`src/rtl/cordic_vector_pkg.sv`:
```
// cordic_vector_pkg: shared CORDIC constants (atan table, gain, widths, FSM codes)
package cordic_vector_pkg;
  localparam int N_ITER = 16;
  localparam int W_INT = 20;
  localparam int W_PHASE = 16;
  localparam logic [15:0] GAIN = 16'd19899;
  localparam logic [16*16-1:0] ATAN_TBL = {
    16'd0, 16'd1, 16'd1, 16'd3, 16'd5, 16'd10, 16'd20, 16'd41,
    16'd81, 16'd163, 16'd326, 16'd651, 16'd1297, 16'd2555, 16'd4836, 16'd8192
  };
  localparam logic [1:0] S_IDLE = 2'd0;
  localparam logic [1:0] S_ITER = 2'd1;
  localparam logic [1:0] S_SCALE = 2'd2;
  localparam logic [1:0] S_DONE = 2'd3;
  function automatic logic [15:0] atan_of(input int i);
    return ATAN_TBL[16*i +: 16];
  endfunction
endpackage

```
`src/rtl/cordic_vec_stage.sv`:
```
// cordic_vec_stage: one combinational vectoring iteration driving y toward zero
//   x, y, z : current state; sh : iteration index (shift); atan : angle step
//   xn, yn, zn : next state
module cordic_vec_stage #(
  parameter int IW = 20
) (
  input  logic signed [IW-1:0] x,
  input  logic signed [IW-1:0] y,
  input  logic        [15:0]   z,
  input  logic        [3:0]    sh,
  input  logic        [15:0]   atan,
  output logic signed [IW-1:0] xn,
  output logic signed [IW-1:0] yn,
  output logic        [15:0]   zn
);
  logic signed [IW-1:0] xs, ys;
  logic up;
  assign up = ~y[IW-1];
  assign xs = x >>> sh;
  assign ys = y >>> sh;
  assign xn = up ? x + ys : x - ys;
  assign yn = up ? y - xs : y + xs;
  assign zn = up ? z + atan : z - atan;
endmodule

```
`src/rtl/cordic_vector.sv`:
```
// cordic_vector: iterative vectoring CORDIC returning 8-bit phase and magnitude of (x_in, y_in)
//   in_valid/in_ready : sample handshake, x_in/y_in signed Q1.15
//   out_valid/out_ready : result handshake, phi (0-255 = 0-2pi), mag (unsigned, input scale)
module cordic_vector
  import cordic_vector_pkg::*;
#(
  parameter int ITER = N_ITER,
  parameter int IW = W_INT
) (
  input  logic        clk,
  input  logic        rst,
  input  logic        in_valid,
  output logic        in_ready,
  input  logic [15:0] x_in,
  input  logic [15:0] y_in,
  output logic        out_valid,
  input  logic        out_ready,
  output logic [7:0]  phi,
  output logic [15:0] mag
);
  localparam int CW = $clog2(ITER);
  logic [1:0] state;
  logic [CW-1:0] cnt;
  logic signed [IW-1:0] x, y, xn, yn, xe, ye;
  logic [W_PHASE-1:0] z, zn;
  logic zero, neg;
  logic [IW+15:0] ms;
  logic [15:0] msat;
  logic [7:0] pr;
  assign in_ready = state == S_IDLE;
  assign neg = x_in[15];
  assign xe = {{(IW-18){x_in[15]}}, x_in, 2'b00};
  assign ye = {{(IW-18){y_in[15]}}, y_in, 2'b00};
  cordic_vec_stage #(.IW(IW)) u_stage (
    .x(x), .y(y), .z(z), .sh(4'(cnt)), .atan(atan_of(int'(cnt))),
    .xn(xn), .yn(yn), .zn(zn)
  );
  // x stays non-negative after folding; guard anyway, then drop the 2 guard bits with the gain shift
  assign ms = ((IW+16)'(x[IW-1] ? {IW{1'b0}} : x) * (IW+16)'(GAIN)) >> 17;
  assign msat = |ms[IW+15:16] ? 16'hFFFF : ms[15:0];
  // +half LSB before truncation so 255.5 wraps to 0
  assign pr = 8'((z + 16'd128) >> 8);
  always_ff @(posedge clk or posedge rst) begin
    if (rst) begin
      state <= S_IDLE;
      cnt <= '0;
      x <= '0;
      y <= '0;
      z <= '0;
      zero <= 1'b0;
      out_valid <= 1'b0;
      phi <= '0;
      mag <= '0;
    end else if (state == S_IDLE) begin
      if (in_valid) begin
        x <= neg ? -xe : xe;
        y <= neg ? -ye : ye;
        z <= neg ? 16'h8000 : 16'h0000;
        zero <= x_in == 16'd0 && y_in == 16'd0;
        cnt <= '0;
        state <= S_ITER;
      end
    end else if (state == S_ITER) begin
      x <= xn;
      y <= yn;
      z <= zn;
      cnt <= cnt + 1'b1;
      if (cnt == CW'(ITER-1)) state <= S_SCALE;
    end else if (state == S_SCALE) begin
      phi <= zero ? 8'd0 : pr;
      mag <= zero ? 16'd0 : msat;
      out_valid <= 1'b1;
      state <= S_DONE;
    end else if (out_ready) begin
      out_valid <= 1'b0;
      state <= S_IDLE;
    end
  end
endmodule
```
`config.mk`:
```
export PLATFORM = ihp-sg13g2
export DESIGN_NAME = cordic_vector
export DESIGN_NICKNAME = d
export VERILOG_FILES = /design/src/rtl/cordic_vector_pkg.sv /design/src/rtl/cordic_vec_stage.sv /design/src/rtl/cordic_vector.sv
export SDC_FILE = /design/constraint.sdc
export NUM_CORES = 1
export LEC_CHECK = 0
export ABC_AREA = 1
export BUFFER_PORTS_ARGS = -buffer_cell sg13g2_buf_4
export CAP_MARGIN = 25
export CORE_MARGIN = 20
export CORE_UTILIZATION = 35
export DETAILED_ROUTE_END_ITERATION = 8
export SKIP_CTS_REPAIR_TIMING = 1
export SLEW_MARGIN = 20
export SYNTH_ARGS = -nofsm -noshare
export SYNTH_HDL_FRONTEND = slang
export SYNTH_SLANG_ARGS = --single-unit
```
`constraint.sdc`:
```
create_clock -name clk -period 3.3 [get_ports clk]
set_input_delay 0.99 -clock clk [delete_from_list [all_inputs] [get_ports clk]]
set_output_delay 0.99 -clock clk [all_outputs]
set_load 0.05 [all_outputs]
```
==> impl_metrics.toml <==
[run_status]
outcome = "complete, but fails checks"
violations = "max-fanout violations, negative setup slack"

[layout]
layout-area-overhead-vs-synth_pct = 21.2
multiInputGateArea_mm2 = 0.0224
ff_latch_area_mm2 = 0.00433
fillCellCount = 5724
utilization_pct = 43.1
layout_common_cells = "689 x buf_1, 530 x nand2_1, 346 x inv_1, 263 x nor2_1, 254 x nand3_1"
drive_gt1_share_pct = 14.3
antenna_cells = 0
nets = 3686
final_common_cell = "buf_1"

[floorplan]
fp.dieArea_mm2 = 0.112
fp.coreArea_mm2 = 0.0858
nWellTaps = 0
initial_core_util_pct = 35.5
die_h_um = 335
io_pins = 62
die_w_um = 335
num_rows = 77

[clock_tree]
clock_latency_ns = 0.23
cts_buffer_depth = 2
clkSlewWorstSetupHoldPaths_ns = 0.03
tritoncts = "built"
numCtsBuffers = 17
cts-root-buf = "buf_16"
h-tree-depth = 4
cts_sinks = 88

[worst_setup_path]
max_stage_delay_ns = 0.22
worst_setup_path_end_kind = "flop"
crit_buf_inv = 3
cp_slowest_cell = "dfrbpq_2"
critPathKind = "flop to flop"
crit_arrival_ns = 3.54
required_ns = 3.40
start_kind = "flop"
crit_fanout = 8
path_delay_family = "simple AND/OR/NAND/NOR gates"

[route]
detail_route.wl_per_cell_um = 19.8
drtAntennaViolNets = 0
wirelength_mm = 72.4
drc = 0
viasPerCell = 5.44
wl_metal2_mm = 39.4
drt_iter0_markers = 948
drtPass1Iterations = 5
routed-via-count = 19900
wl_metal4_mm = 3.10
wl_metal3_mm = 29.8

[logic_synthesis]
ys_seq_area_share_pct = 14.1
syn_avg_cell_area_um2 = 10.4
ys_seq_elements = 88
syn-cell-area_mm2 = 0.0305
netlist_instances = 2933
ys.warnings.count = 1
synth_cell_types = 36
syn_nets = 2969

[timing]
setup_viol = 25
fin_ws_ns = -0.137
fin_skew_ns = 0.0101
max_freq_mhz = 291
slew_viol_final = 0
period_share_pct = 104
drv_fanout = 1
tightest_slew_ns = 0.412
maxSlewHeadroom_pct = 83.6
min_period_ns = 3.44
hold_viol = 0
tns_ns = -1.90
rsz0062_at_grt = "true"

[placement]
finalWeightedCongestion = 0.528
post-dp-hpwl_mm = 61.4
port_buffers = 61

[global_route]
grt_pass1_vias = 18600
grt_overflow_total = 0
grt_util_all_layers_pct = 8.19
grt_pass1_wl_mm = 112
antenna_found_initial = 0
grt_max_degree = 17

[worst_hold_path]
holdCritPathClass = "flop to flop"

[flow_run]
drv_cap = 0
## synthesized netlist by cell type
master,number,area share (%)
nand2_1,621,15
inv_1,342,6.1
nor2_1,284,6.8
nand3_1,254,7.6
a21oi_1,211,6.3
o21ai_1,205,6.1
xnor2_1,204,9.7
nand2_2,97,3.5
dfrbpq_1,88,14
nand2b_1,80,2.4
xor2_1,74,3.5
a22oi_1,50,1.8
buf_1,47,1.1
nor2b_1,47,1.4
buf_8,37,2.9
a21o_1,34,1.4
and2_1,33,0.98
buf_4,27,1.3
a21oi_2,22,1.0
nand3b_1,22,0.92
inv_2,21,0.50
nor2_2,21,0.75
buf_2,20,0.60
nor3_1,18,0.54
nand2b_2,17,0.81
a221oi_1,10,0.48
inv_4,10,0.36
nor2b_2,8,0.33
or2_1,8,0.24
buf_16,7,1.0
inv_8,5,0.30
nand4_1,3,0.11
and3_1,2,0.083
mux2_1,2,0.12
nor3_2,1,0.054
nor4_1,1,0.036
## layout make-up
type	count	area share, %
clock buffer	17	2.09
clock inverter	8	0.118
multi-input combinational	2329	60.7
inverter	378	6.03
sequential	88	11.7
timing repair buffer	836	19.3
## through the flow
stage | hold WS, ns | instance area (um2) | setup slack, ns | instances
4_1_cts | 0.296 | 35400 | -0.213 | 3564
3_3_place_gp | 0.288 | 34600 | -0.114 | 3539
5_1_grt | 0.320 | 36900 | -0.450 | 3656
2_1_floorplan | 0.272 | 30500 | 0.160 | 2933
6_report | 0.297 | 36900 | -0.137 | 3656
3_5_place_dp | 0.287 | 34600 | -0.257 | 3539
## flip-flops by register name (all words and copies together) (netlist names)
name	flops
x	20
y	20
mag	16
z	16
phi	8
cnt	4
state	2
out_valid	1
zero	1
## worst reg2reg max path: cells and delay by family, from the launching register on
family / cells / stage delay (ns)
AOI/OAI and AO/OA: 4 / 0.47
and+or+nand+nor: 24 / 2.06
DFF: 1 / 0.22
xor gates and xnor gates: 2 / 0.28
buffers and inverters: 3 / 0.27
## path summary, 6_finish.rpt
kind                            slack, ns  cells past startpoint        end   start
worst min-delay path                 0.30                      2     phi[7]  phi[7]
min in group asynchronous            1.18                      2  out_valid     rst
worst max register to register      -0.14                     33      y[19]  cnt[0]
worst max-delay path                -0.14                     33      y[19]  cnt[0]
max in group asynchronous            1.52                      5      x[18]     rst
worst min register to register       0.30                      2     phi[7]  phi[7]
## logic make-up after synthesis
kind of cell              Yosys count  share of synthesized area (%)
buffers and inverters             516                           14.2
muxes                               2                          0.119
and+or+nand+nor                  1517                           41.2
DFF                                88                           14.1
xor gates and xnor gates          278                           13.2
AOI/OAI and AO/OA                 532                           17.1
## layer usage
metal	vias up	share of wire [%]	GRT usage, %
Metal1	10800	-	-
Metal2	8609	54	20.5
Metal3	473	41	12.8
Metal4	4	4.3	0.140
Metal5	-	0.19	0.0456
Power is left out: the tool's default activity adds up to more than one toggle a clock period on the data nets, which glitch-free logic cannot reach.
